<file path="config.mk">
export PLATFORM = ihp-sg13g2
export DESIGN_NAME = irq_request_arbiter_flat
export DESIGN_NICKNAME = d
export VERILOG_FILES = /design/src/rtl/irq_pkg.sv /design/src/rtl/irq_request_arbiter_if.sv /design/src/rtl/priority_encoder.sv /design/src/rtl/irq_request_arbiter.sv /design/src/flat_wrapper.sv
export SDC_FILE = /design/constraint.sdc
export NUM_CORES = 1
export LEC_CHECK = 0
export CAP_MARGIN = 20
export CORE_AREA = 20 20 83 86
export DETAILED_ROUTE_END_ITERATION = 10
export DIE_AREA = 0 0 103 106
export DONT_BUFFER_PORTS = 1
export PLACE_DENSITY = 0.67
export SETUP_SLACK_MARGIN = 0.05
export SKIP_LAST_GASP = 1
export SLEW_MARGIN = 20
export SYNTH_ARGS = -nofsm -noshare
export SYNTH_HDL_FRONTEND = slang
export SYNTH_SLANG_ARGS = --single-unit
</file>
<file path="constraint.sdc">
create_clock -name clk -period 1.15 [get_ports clk]
set_clock_uncertainty 0.1 [all_clocks]
set_input_delay 0.1725 -clock clk [delete_from_list [all_inputs] [get_ports clk]]
set_output_delay 0.1725 -clock clk [all_outputs]
set_load 0.05 [all_outputs]
</file>
<file path="src/rtl/irq_pkg.sv">
// Shared constants and FSM state encoding for the interrupt request arbiter.
package irq_pkg;

    localparam int IRQ_N_REQ_MAX = 8;
    localparam int IRQ_CODE_W    = 3;

    typedef enum logic {
        S_IDLE    = 1'b0,
        S_PRESENT = 1'b1
    } irq_state_e;

endpackage

</file>
<file path="src/rtl/irq_request_arbiter_if.sv">
// Valid/ready channel that carries the selected request code to its consumer.
interface irq_request_arbiter_if
    import irq_pkg::*;
#(
    parameter int CODE_W = IRQ_CODE_W
);

    logic              irq_valid;
    logic [CODE_W-1:0] irq_code;
    logic              irq_ready;

    modport master (output irq_valid, output irq_code, input  irq_ready);
    modport slave  (input  irq_valid, input  irq_code, output irq_ready);

endinterface

</file>
<file path="src/rtl/priority_encoder.sv">
// 8-input priority encoder: the lowest set index wins. The result for an
// all-zero input is a don't-care and is never used by the arbiter.
module priority_encoder
    import irq_pkg::*;
(
    input  logic [IRQ_N_REQ_MAX-1:0] in_i,
    output logic [IRQ_CODE_W-1:0]    code_o
);

    // Scan from the top down so that the lowest set bit is the last write.
    always_comb begin
        // NOTE: default assignment first so every path drives code_o and no latch is inferred.
        code_o = '0;
        for (int i = IRQ_N_REQ_MAX - 1; i >= 0; i--) begin
            if (in_i[i]) begin
                code_o = IRQ_CODE_W'(i);
            end
        end
    end

endmodule

</file>
<file path="src/rtl/irq_request_arbiter.sv">
// Interrupt request arbiter: captures request lines into sticky pending bits,
// masks them, picks the lowest eligible line and presents it on a valid/ready
// channel. Only the accepted line's pending bit is cleared.
module irq_request_arbiter
    import irq_pkg::*;
#(
    parameter int N_REQ       = 8,
    parameter int CODE_W      = IRQ_CODE_W,
    parameter bit EDGE_DETECT = 1'b1
) (
    input  logic                  clk,
    input  logic                  rst,
    input  logic [N_REQ-1:0]      req,
    input  logic [N_REQ-1:0]      mask,
    irq_request_arbiter_if.master irq_bus,
    output logic [N_REQ-1:0]      pending,
    output logic                  dropped
);

    logic [N_REQ-1:0]         req_q;
    logic [N_REQ-1:0]         pending_q;
    logic [N_REQ-1:0]         pending_d;
    logic [N_REQ-1:0]         cap;
    logic [N_REQ-1:0]         clr;
    logic                     dropped_q;
    logic                     dropped_d;
    logic [IRQ_N_REQ_MAX-1:0] eligible;
    logic [IRQ_CODE_W-1:0]    enc_code;
    irq_state_e               state_q;
    logic                     valid_q;
    logic [CODE_W-1:0]        code_q;
    logic                     transfer;

    assign transfer = (state_q == S_PRESENT) && irq_bus.irq_ready;

    // Capture, clear-on-accept and drop detection; capture beats a same-cycle clear.
    always_comb begin
        cap       = EDGE_DETECT ? (req & ~req_q) : req;
        clr       = transfer ? (N_REQ'(1) << code_q) : '0;
        pending_d = (pending_q & ~clr) | cap;
        dropped_d = |(cap & pending_q & ~clr);
        // Unused encoder inputs above N_REQ are zero-filled by the cast.
        eligible  = IRQ_N_REQ_MAX'(pending_q & ~mask);
    end

    priority_encoder u_enc (
        .in_i   (eligible),
        .code_o (enc_code)
    );

    // Request history, pending register and drop pulse.
    always_ff @(posedge clk) begin
        // NOTE: non-blocking assignments so every register samples pre-edge values.
        if (rst) begin
            req_q     <= req;  // a line held high through reset must not look like an edge
            pending_q <= '0;
            dropped_q <= 1'b0;
        end else begin
            req_q     <= req;
            pending_q <= pending_d;
            dropped_q <= dropped_d;
        end
    end

    // Presentation FSM: latch a winner in IDLE, hold it in PRESENT until accepted.
    always_ff @(posedge clk) begin
        if (rst) begin
            state_q <= S_IDLE;
            valid_q <= 1'b0;
            code_q  <= '0;
        end else begin
            case (state_q)
                S_IDLE: begin
                    if (|eligible) begin
                        state_q <= S_PRESENT;
                        valid_q <= 1'b1;
                        code_q  <= CODE_W'(enc_code);
                    end
                end
                S_PRESENT: begin
                    if (irq_bus.irq_ready) begin
                        state_q <= S_IDLE;
                        valid_q <= 1'b0;
                        code_q  <= '0;
                    end
                end
                default: begin
                    state_q <= S_IDLE;
                    valid_q <= 1'b0;
                    code_q  <= '0;
                end
            endcase
        end
    end

    assign irq_bus.irq_valid = valid_q;
    assign irq_bus.irq_code  = code_q;
    assign pending           = pending_q;
    assign dropped           = dropped_q;

endmodule
</file>
<file path="src/flat_wrapper.sv">
// flat-port wrapper written by rule: the top's interface ports become plain ports
module irq_request_arbiter_flat import irq_pkg::*;
#(
    parameter int N_REQ       = 8,
    parameter int CODE_W      = IRQ_CODE_W,
    parameter bit EDGE_DETECT = 1'b1
)
  (clk, rst, req, mask, pending, dropped, irq_bus_irq_valid, irq_bus_irq_code, irq_bus_irq_ready);
  irq_request_arbiter_if #(.CODE_W(CODE_W)) irq_bus_i ();
  input  logic clk;
  input  logic rst;
  input  logic [N_REQ-1:0] req;
  input  logic [N_REQ-1:0] mask;
  output logic [N_REQ-1:0] pending;
  output logic dropped;
  output wire logic [$bits(irq_bus_i.irq_valid)-1:0] irq_bus_irq_valid;
  output wire logic [$bits(irq_bus_i.irq_code)-1:0] irq_bus_irq_code;
  input wire logic [$bits(irq_bus_i.irq_ready)-1:0] irq_bus_irq_ready;
  assign irq_bus_irq_valid = irq_bus_i.irq_valid;
  assign irq_bus_irq_code = irq_bus_i.irq_code;
  assign irq_bus_i.irq_ready = irq_bus_irq_ready;
  irq_request_arbiter #(.N_REQ(N_REQ), .CODE_W(CODE_W), .EDGE_DETECT(EDGE_DETECT)) u_core (.clk(clk), .rst(rst), .req(req), .mask(mask), .irq_bus(irq_bus_i), .pending(pending), .dropped(dropped));
endmodule
</file>
Yosys cells after proc, flatten, opt, wreduce, memory -nomap -nowiden
Index checks and enable logic that the tools add are counted.
- bits of input ports: 19
- output and inout port bits: 13
- flip-flop bits (word level): 22
- equal/unequal tests: 2
- shifts and indexed selects: 1
- reductions and logical operators: 4
- bitwise logic cells: 10
- mux-type cells: 18
- operators by type and width (operator ; number):
    8-bit AND ; 5
    3-bit two-way mux ; 10
    8-bit inverter ; 3
    8-bit OR reduction ; 2
    8-bit two-way mux ; 1
    8-bit bitwise OR ; 1
    1-bit by 3-bit << shifter with 8-bit output (first input constant) ; 1
    3-bit case mux with 2 select lines ; 1
    1-bit two-way mux ; 4
    1-bit case mux with 2 select lines ; 2
    2-bit by 1-bit != test with 1-bit output (second input constant) ; 1
    2-bit != test (second input constant) ; 1
    2-bit AND reduction ; 1
    1-bit logical AND ; 1
    1-bit inverter ; 1

Depth between registers and ports, before layout
Gate-level depths: netlist of the first run.
- depth after elaboration: 12
- gate-level depth with buffers: 5
- mapped depth without buffers: 5

Cells and area by module
Synthesis of the first run repeated with hierarchy kept, for this count alone.
- cells, all modules: 115
- area, all modules: 1961.1 um^2
- modules (own cells, without submodules) (module ; cells an instance ; area each (um^2) ; times used ; seq. area each (um^2)):
    irq_request_arbiter ; 101 ; 1825.0 ; 1 ; 1077.8
    priority_encoder ; 14 ; 136.1 ; 1 ; 0.0

Least setup slack after synthesis of the first run
No wires, ideal clock.
- path kind: register -> register
- from: register u_core.code_q[1] (netlist: u_core.irq_bus.irq_code[1])
- to: register u_core.dropped_q (netlist: u_core.dropped)
- data required time: 0.924 ns
- library setup time: 0.126 ns
- arrival time: 0.914 ns
- path slack: 0.010 ns
- buffers on the path: 0
- cell stages (with the launch flop): 6
- cells stage by stage: dfrbpq_1 -> and3_2 -> nand3_1 -> and4_1 -> nor4_2 -> a21oi_1
- longest elaborated chain between the ends: 5
- ends and longest elaborated chain (element ; line ; text):
    start, declared ; irq_request_arbiter.sv:31 ; logic [CODE_W-1:0] code_q;
    start signal, assigned ; irq_request_arbiter.sv:77 ; code_q <= CODE_W'(enc_code);
    1-bit by 3-bit << shifter with 8-bit output ; irq_request_arbiter.sv:39 ; clr = transfer ? (N_REQ'(1) << code_q) : '0;
    8-bit two-way mux ; irq_request_arbiter.sv:39 ;
    8-bit inverter ; irq_request_arbiter.sv:41 ; dropped_d = |(cap & pending_q & ~clr);
    8-bit AND ; irq_request_arbiter.sv:41 ;
    8-bit OR reduction ; irq_request_arbiter.sv:41 ;
    end signal, assigned ; irq_request_arbiter.sv:61 ; dropped_q <= dropped_d;
    end, declared ; irq_request_arbiter.sv:25 ; logic dropped_q;
Every way passes these cells.
A chain may end at the register's enable or synchronous reset.

Final worst setup path of the first run
- from: register u_core.state_q
- to: register u_core.state_q
- longest elaborated chain between the ends: 2
- ends and longest elaborated chain (element ; line ; text):
    start, declared ; irq_request_arbiter.sv:29 ; irq_state_e state_q;
    start signal, assigned ; irq_request_arbiter.sv:68 ; state_q <= S_IDLE;
    start signal, assigned ; irq_request_arbiter.sv:75 ; state_q <= S_PRESENT;
    start signal, assigned ; irq_request_arbiter.sv:82 ; state_q <= S_IDLE;
    1-bit inverter ; irq_request_arbiter.sv:72 ; case (state_q)
    1-bit case mux with 2 select lines (*) ; irq_request_arbiter.sv:72 ;
Every way passes the cells marked *; elsewhere a longest branch is shown, timed or not.

==> impl_metrics.ini, run 1 <==
[global_routing]
grt.total_usage_pct = 5.22
antenna_found_initial = 0
grt_pass1_wl_mm = 5.97
grt_start_max_net_pins = 14
overflow = 0
grt_pass1_vias = 913

[yosys]
synth_xor_area_share_pct = 0
yosysWarnings = 1
yosysTopAreaCell = dfrbpq_1
synthTopCellsByArea = dfrbpq_1, nand2b_1, nor2_1, a22oi_1, nor2b_1
ys_seq_area_share_pct = 56.6
synth.lib_cells_used.distinct = 26
syn_inst = 109
syn-cell-area_sq_um = 1910
ys_seq_elements = 22
avgSynthCellArea_sq_um = 17.5
synth.area.mux_share_pct = 0
synth-compound-area-share_pct = 11.3
synth_comb_area_leader = simple AND/OR/NAND/NOR gates
yosys.area_share.simple_pct = 28.5
yosysTopAreaCellShare_pct = 56.6

[clocking]
clk_pin_slew_worst_paths_ns = 0.07
cts_max_path_buffers = 2
clock-sinks = 22
cts_inserted_buffers = 5
root_buffer = buf_2
h-tree-depth = 2
clock_latency_ns = 0.20
cts_tree = done

[power_and_ir_drop]
power_switching_w = 0.000335
sw_frac_of_total_pct = 20.8
p_leak_nw = 92.7
clkPwrFrac_pct = 15.5
p_int_w = 0.00128
seqPwrFrac_pct = 69.6
p_per_area_nw_per_um2 = 654
vdd_drop_max_mv = 4.29
comb_power_share_pct = 14.9

[detailed_routing]
drt_pass1_iterations = 4
drt-total-wl_mm = 3.93
remaining_drc_errors = 0
wl_per_cell_microns = 23.0
vias = 923
drt_iter0_drc = 68
viasPerCell = 5.40
drtAntennaViolNets = 0

[setup_path]
r2r_slack_ns = 0.06
crit_type = flip-flop to flip-flop
startpoint_type = flip-flop
required_ns = 1.14
crit_start = u_core.state_q
cp-end-kind = flip-flop
crit_arrival_ns = 1.08
worstPathMaxFanout = 5
timing.rr.start = u_core.state_q

[timing]
min_period_ns = 1.09
setup_viol_count_final = 0
drv_slew = 0
hold_viol_final = 0
setup_ws_ns = 0.0610
rsz0062_at_grt = yes
fmax_ghz = 0.918
timing.slew.headroom_pct = 89.2
fin_crit_sh_pct = 94.7
drv_fanout = 0
tightest_slew_ns = 0.270
setup-tns-final_ns = 0

[cells_and_area]
syn2layout_area_growth_pct = 29.3
n_antenna_cell = 0
layout.nets = 190
drive_above_1_share_pct = 8.77

[die]
core_sq_um = 3770
ios = 32
tapCellCount = 0
rows = 16
die_x_microns = 103
chipHeight_microns = 106
dieArea_sq_um = 10900
initial_core_util_pct = 50.5

[place]
gp_congestion = 0.512
port_buffers = 0
place_ws_ns = 0.00661
hpwl_mm = 2.99

[run_status]
status = finished clean

[min_path]
hold_path.class = input pin to flip-flop
min_from = req[4]

[run]
maxCapViolCount = 0
[power groups by stage]
stage | Clock (W) | Combinational [W] | Sequential (W)
2_1_floorplan | 0 | 0.000101 | 0.00119
3_3_place_gp | 0 | 0.000190 | 0.00114
3_5_place_dp | 0 | 0.000192 | 0.00114
4_1_cts | 0.000262 | 0.000224 | 0.00112
5_1_grt | 0.000289 | 0.000262 | 0.00112
6_report | 0.000249 | 0.000241 | 0.00112
[sequential cells by signal, indices dropped and copies added (netlist names)]
signal and cells:
u_core.dropped 1, u_core.irq_bus.irq_code 3, u_core.irq_bus.irq_valid 1, u_core.pending 8, u_core.req_q 8, u_core.state_q 1
[area by class of cell]
class	instances	area, sq um
clock inverters	2	10.9
inverters	10	54.4
multi-input cells	75	766
clock buffers	5	45.4
tie cells	22	160
flip-flops and latches	22	1080
repair buffers	35	345
fillers	198	1310
[worst max-delay path: stages (launching register included)]
cell and delay, ns:
dfrbpq_2 0.21, buf_1 0.13, a21oi_1 0.08, dlygate4sd3_1 0.39
nor2b_1 0.07
[per-layer routing]
metal	wire length (microns)	vias to the layer above	track usage [%]
Metal3	1680	22	7.87
Metal2	2170	400	13.9
Metal5	4	-	0
Metal4	69	2	0
Metal1	-	499	-
[final timing paths]
| path | endpoint | cells after the start |
|---|---|---|
| worst max-delay path | u_core.state_q | 4 |
| worst min register to register | u_core.pending[5] | 2 |
| worst max register to register | u_core.state_q | 4 |
| worst min-delay path | u_core.pending[4] | 2 |
[what timing repair did]
item	CTS	global route
setup buffers	2	8
pin swaps	0	4
hold buffers	10	0
setup endpoints to repair	1	5
hold endpoints to repair	22	0
gates resized for setup	1	1
[cell usage in the layout (no fill, tap or decap), types with 6 or more instances in the layout]
cell type      count
nor2_1            10
nand2b_1           8
nor2b_1            7
dfrbpq_1          19
tiehi             22
a22oi_1            6
inv_1             12
o21ai_1            6
buf_1             25
a21oi_1            6
dlygate4sd3_1     10
[synth_stat cells]
library cell  count
dfrbpq_1         22
inv_1            10
nor2_1           10
nand2b_1          8
nor2b_1           7
a21oi_1           6
a22oi_1           6
o21ai_1           6
nand4_1           5
nand2_1           4
and4_1            3
nor3_1            3
a221oi_1          2
nand2b_2          2
nand3b_1          2
or2_1             2
or3_1             2
a21o_1            1
and2_1            1
and3_2            1
buf_1             1
nand3_1           1
nor2b_2           1
nor3_2            1
nor4_2            1
tiehi             1
[per-stage QoR]
stage | power, W | hold slack, ns | instances | util [%] | instance area (sq um)
2_1_floorplan | 0.00129 | 0.105 | 130 | - | 2060
3_3_place_gp | 0.00133 | 0.105 | 142 | 56.9 | 2150
3_5_place_dp | 0.00133 | 0.105 | 142 | 56.9 | 2150
4_1_cts | 0.00161 | 0.00716 | 161 | 63.3 | 2390
5_1_grt | 0.00167 | 0.00309 | 171 | 65.3 | 2460
6_report | 0.00161 | 0.0147 | 171 | 65.3 | 2460
[logic make-up after synthesis]
| kind of cell | Yosys count |
|---|---|
| other | 1 |
| buffers and inverters | 11 |
| DFF | 22 |
| AOI/OAI and AO/OA | 21 |
| and+or+nand+nor | 54 |
(Power assumes the default switching activity.)
==> inputs of run 2 (changes only) <==
--- a/config.mk
+++ b/config.mk
@@ -5,12 +5,13 @@
 export SDC_FILE = /design/constraint.sdc
 export NUM_CORES = 1
 export LEC_CHECK = 0
+export ABC_CLOCK_PERIOD_IN_PS = 1000
 export CAP_MARGIN = 20
 export CORE_AREA = 20 20 83 86
 export DETAILED_ROUTE_END_ITERATION = 10
 export DIE_AREA = 0 0 103 106
 export DONT_BUFFER_PORTS = 1
-export PLACE_DENSITY = 0.67
+export PLACE_DENSITY = 0.69
 export SETUP_SLACK_MARGIN = 0.05
 export SKIP_LAST_GASP = 1
 export SLEW_MARGIN = 20
==> constraint.sdc (replaced) <==
create_clock -name clk -period 1 [get_ports clk]
set_clock_uncertainty 0.1 [all_clocks]
set_input_delay 0.15 -clock clk [delete_from_list [all_inputs] [get_ports clk]]
set_output_delay 0.15 -clock clk [all_outputs]
set_load 0.05 [all_outputs]
==> run 2 against run 1 <==
The flow now finishes with violations (hold timing, setup timing). Power up 19%. Register-to-register slack worse by 0.14 ns. Design area up 7.1%. Utilization up 4.7 points. Flip-flop and latch count unchanged. Critical path type unchanged.
==> impl_metrics.ini, run 2 (synthesis gave the netlist of run 1 again) <==
[clocking]
cts_max_path_buffers = 2
h-tree-depth = 2
cts_tree = done
root_buffer = buf_2
hold_buffers = 8
cts_inserted_buffers = 5
clock_latency_ns = 0.20
clk_pin_slew_worst_paths_ns = 0.06
clock-sinks = 22

[timing]
fin_crit_sh_pct = 108
setup_viol_count_final = 4
drv_fanout = 0
fmax_ghz = 0.926
setup_ws_ns = -0.0804
holdWs_ns = -0.105
hold_viol_final = 14
tightest_slew_ns = 0.256
drv_slew = 0
rsz0062_at_grt = yes
timing.slew.headroom_pct = 89.8
min_period_ns = 1.08

[setup_path]
worstPathMaxFanout = 4
crit_arrival_ns = 1.06
cpPeakStageDelay_ns = 0.21
cp_num_buf_inv = 0
crit_chain = and3_2 > nand3_1 > and4_1 > nor4_2 > a21oi_1
path_delay_family = simple AND/OR/NAND/NOR gates
crit_type = flip-flop to flip-flop
required_ns = 0.98
cp-end-kind = flip-flop
startpoint_type = flip-flop
crit_slowest_cell = dfrbpq_2

[cells_and_area]
design_area_sq_um = 2640
n_antenna_cell = 0
mostFrequentLayoutCells = buf_1, tiehi, inv_1, dfrbpq_2
syn2layout_area_growth_pct = 38.6
layout.nets = 201
final_common_cell = buf_1
drive_above_1_share_pct = 21.4

[power_and_ir_drop]
p_leak_nw = 85.4
clkPwrFrac_pct = 15.0
comb_power_share_pct = 17.8
p_per_area_nw_per_um2 = 725
seqPwrFrac_pct = 67.1
power_switching_w = 0.000399
sw_frac_of_total_pct = 20.9
vdd_drop_max_mv = 4.10
p_int_w = 0.00151

[die]
die_x_microns = 103
ios = 32
core_sq_um = 3770
rows = 16
chipHeight_microns = 106
tapCellCount = 0
dieArea_sq_um = 10900
initial_core_util_pct = 50.5

[detailed_routing]
wl_per_cell_microns = 22.6
drt_iter0_drc = 100
wl_metal3_mm = 1.68
wl_metal2_mm = 2.37
drtAntennaViolNets = 0
vias = 945
viasPerCell = 5.19
wl_metal4_microns = 73
drt-total-wl_mm = 4.11
drt_pass1_iterations = 4
remaining_drc_errors = 0

[run_status]
status = complete, but fails checks
violations = hold timing, setup timing

[place]
gp_congestion = 0.510
dpl_cell_area_sq_um = 2220
port_buffers = 0
hpwl_mm = 3.00

[global_routing]
grt_pass1_wl_mm = 6.54
grt_start_max_net_pins = 15
overflow = 0
grt_pass1_vias = 994
antenna_found_initial = 0
grt.total_usage_pct = 5.61

[run]
maxCapViolCount = 0

[min_path]
hold_path.class = input pin to flip-flop
[run 2: cell count changes in the layout (fill, tap and decap cells not counted), sizes merged]
cell / delta
buf: +13
dlygate4sd3: -2
[run 2: final cells by class]
cell class	instances	area, sq um
clock buffers	5	45.4
clock inverters	2	10.9
fillers	192	1130
inverters	10	54.4
multi-input cells	75	791
flip-flops and latches	22	1100
tie cells	22	160
repair buffers	46	479
[run 2: worst paths after layout]
path                            start                         end  slack, ns  depth (start not counted)
min reg2reg  u_core.irq_bus.irq_valid    u_core.irq_bus.irq_valid       0.21                          2
max                    u_core.state_q              u_core.dropped      -0.08                          5
min                               rst  u_core.irq_bus.irq_code[0]      -0.11                          1
max reg2reg            u_core.state_q              u_core.dropped      -0.08                          5
[run 2: stage by stage]
| stage | utilization [%] | instances | setup TNS, ns | total power, W | setup slack, ns |
|---|---|---|---|---|---|
| floorplan | - | 130 | -0.0326 | 0.00149 | -0.0242 |
| global placement | 58.9 | 150 | -0.0657 | 0.00155 | -0.0657 |
| detailed placement | 58.9 | 150 | -0.0890 | 0.00155 | -0.0890 |
| CTS | 67.1 | 179 | -0.0850 | 0.00188 | -0.0704 |
| global route | 70.0 | 182 | -0.448 | 0.00199 | -0.130 |
| finish | 70.0 | 182 | -0.152 | 0.00191 | -0.0804 |
[run 2: timing repair]
item | CTS | global route
endpoints found under the hold margin | 22 | 14
setup buffers | 14 | 4
pin swaps | 10 | 5
resized for setup | 5 | 16
setup endpoints to repair | 9 | 16
[run 2: power by group through the flow]
| stage | Clock, W | Combinational [W] | Sequential, W |
|---|---|---|---|
| global placement | 0 | 0.000241 | 0.00131 |
| floorplan | 0 | 0.000116 | 0.00137 |
| finish | 0.000287 | 0.000341 | 0.00129 |
| CTS | 0.000300 | 0.000294 | 0.00128 |
| global route | 0.000333 | 0.000371 | 0.00129 |
| detailed placement | 0 | 0.000243 | 0.00131 |
[run 2: per-layer routing]
metal	track usage, %	share of wire, %	vias up
Metal5	0	0	-
Metal4	0	1.8	0
Metal3	8.03	41	17
Metal2	15.5	57	406
Metal1	-	-	522
==> inputs of run 3 (changes only) <==
--- a/config.mk
+++ b/config.mk
@@ -11,10 +11,12 @@
 export DETAILED_ROUTE_END_ITERATION = 10
 export DIE_AREA = 0 0 103 106
 export DONT_BUFFER_PORTS = 1
-export PLACE_DENSITY = 0.69
+export PLACE_DENSITY = 0.71
 export SETUP_SLACK_MARGIN = 0.05
+export SKIP_CTS_REPAIR_TIMING = 1
 export SKIP_LAST_GASP = 1
 export SLEW_MARGIN = 20
 export SYNTH_ARGS = -nofsm -noshare
 export SYNTH_HDL_FRONTEND = slang
+export SYNTH_HIERARCHICAL = 1
 export SYNTH_SLANG_ARGS = --single-unit
==> run 3 against run 2 <==
The flow still finishes with violations (hold timing, setup timing). Critical path depth increased by 1. Synthesized area increased by 3.0%. Global-route usage is 0.19 points lower. Non-clock buffer count is 13 lower. Utilization down 2.3 points. Die area is the same. Flip-flop and latch count is the same. Synthesized cell count is 5.5% higher. Power fell by 2.7%. Wire length rose by 0.53%. Clock power is 5% higher. Hold slack improved by 0.0049 ns. Critical endpoint is now u_core/dropped.
==> impl_metrics.ini, run 3 <==
[run_status]
status = complete, but fails checks
violations = hold timing, setup timing

[clocking]
h-tree-depth = 2
clk_pin_slew_worst_paths_ns = 0.06
cts_inserted_buffers = 5
cts_max_path_buffers = 2
cts_tree = done
clock-sinks = 22
clock_latency_ns = 0.19
root_buffer = buf_2

[timing]
tightest_slew_ns = 0.256
setup_ws_ns = -0.0472
drv_slew = 0
fin_crit_sh_pct = 105
fmax_ghz = 0.955
drv_fanout = 0
holdWs_ns = -0.101
setup_viol_count_final = 5
min_period_ns = 1.05
rsz0062_at_grt = yes
timing.slew.headroom_pct = 89.8
hold_viol_final = 14

[setup_path]
path_delay_family = simple AND/OR/NAND/NOR gates
crit_type = flip-flop to flip-flop
cp-end-kind = flip-flop
crit_slowest_cell = dfrbpq_2
worstPathMaxFanout = 4
required_ns = 0.98
timing.rr.start = u_core/irq_bus.irq_code[2]
startpoint_type = flip-flop
cpPeakStageDelay_ns = 0.21
cp_num_buf_inv = 1
crit_chain = nand3b_1 > buf_1 > nand2b_1 > nand4_1 > and4_1 > a21oi_2
crit_start = u_core/irq_bus.irq_code[2]
crit_arrival_ns = 1.03

[yosys]
syn-cell-area_sq_um = 1960
yosysTopAreaCell = dfrbpq_1
yosysTopAreaCellShare_pct = 55.0
ys.flop_type = dfrbpq_1
ys_seq_elements = 22
syn_inst = 115
ys_seq_area_share_pct = 55.0
avgSynthCellArea_sq_um = 17.1
synthTopCellsByCount = dfrbpq_1, nor2_1, inv_1
synthTopCellsByArea = dfrbpq_1, nand4_1, a22oi_1, nor2_1, nor2b_2
yosysWarnings = 5
synth.lib_cells_used.distinct = 22
synth.most_common_cell = dfrbpq_1

[die]
rows = 16
core_sq_um = 3770
dieArea_sq_um = 10900
chipHeight_microns = 106
ios = 32
initial_core_util_pct = 52.0
die_x_microns = 103
tapCellCount = 0

[global_routing]
grt.total_usage_pct = 5.41
grt_start_max_net_pins = 15
grt_pass1_wl_mm = 6.18
overflow = 0
grt_pass1_vias = 913
antenna_found_initial = 0

[detailed_routing]
viasPerCell = 5.56
drt_pass1_iterations = 4
drtAntennaViolNets = 0
wl_metal4_microns = 112
wl_per_cell_microns = 23.5
topRoutingLayerUsed = Metal4
wl_metal2_mm = 2.26
wl_metal3_mm = 1.76
vias = 979
remaining_drc_errors = 0
drt-total-wl_mm = 4.14
drt_iter0_drc = 32

[min_path]
min_from = rst
hold_path.class = input pin to flip-flop

[cells_and_area]
syn2layout_area_growth_pct = 30.3
mostFrequentLayoutCells = buf_1, tiehi, inv_1, dfrbpq_2, nor2_1
n_antenna_cell = 0
drive_above_1_share_pct = 20.5
layout.nets = 194

[place]
port_buffers = 0
gp_congestion = 0.500
hpwl_mm = 3.26

[power_and_ir_drop]
vdd_drop_max_mv = 4.69
p_leak_nw = 91.5
power.total_w = 0.00186
p_per_area_nw_per_um2 = 729

[run]
maxCapViolCount = 0
-- run 3: cell types whose count changed after synthesis, moves of 3 or more --
cell      before  now
nor2b_2        1    6
nand2_1        4    9
nand4_1        5    8
nand2b_1       8    2
-- run 3: kinds of logic (layout without fill, tap and decap cells) --
kind of cell	count (synthesis)	count (layout)	synth area share, %
and+or+nand+nor	60	60	31.1
DFF	22	22	55.0
AOI/OAI and AO/OA	21	21	10.4
buffers and inverters	11	51	3.15
other	1	22	0.370
-- run 3: layout make-up --
cell class | count | area, sq um
flip-flops and latches | 22 | 1100
multi-input cells | 81 | 829
inverters | 10 | 54.4
clock inverters | 2 | 10.9
tie cells | 22 | 160
clock buffers | 6 | 52.6
repair buffers | 33 | 348
fillers | 184 | 1220
-- run 3: worst paths after layout --
check,end,slack (ns),depth (start not counted)
min,u_core/dropped,-0.10,1
min reg2reg,u_core/irq_bus.irq_code[2],0.23,2
max,u_core/dropped,-0.05,6
max reg2reg,u_core/dropped,-0.05,6
-- run 3: power by group --
group          total [W]  internal, W  switching (W)
logic           0.000283     0.000116       0.000168
clock network   0.000302     0.000117       0.000185
registers        0.00128      0.00125      0.0000264
-- run 3: stage by stage --
step / TNS, ns / area, sq um / instances / utilization, % / worst slack, ns
6_report: -0.219 / 2550 / 176 / 67.7 / -0.0472
5_1_grt: -0.547 / 2550 / 176 / 67.7 / -0.131
4_1_cts: -0.241 / 2330 / 162 / 61.8 / -0.0598
3_5_place_dp: -0.134 / 2270 / 154 / 60.1 / -0.0391
3_3_place_gp: -0.00818 / 2270 / 154 / 60.1 / -0.00818
2_1_floorplan: -0.135 / 2140 / 136 / - / -0.0345
-- run 3: layer usage --
layer / vias up / global-route usage (%)
Metal1: 516 / -
Metal2: 437 / 14.8
Metal3: 26 / 7.93
Metal4: 0 / 0
Metal5: - / 0
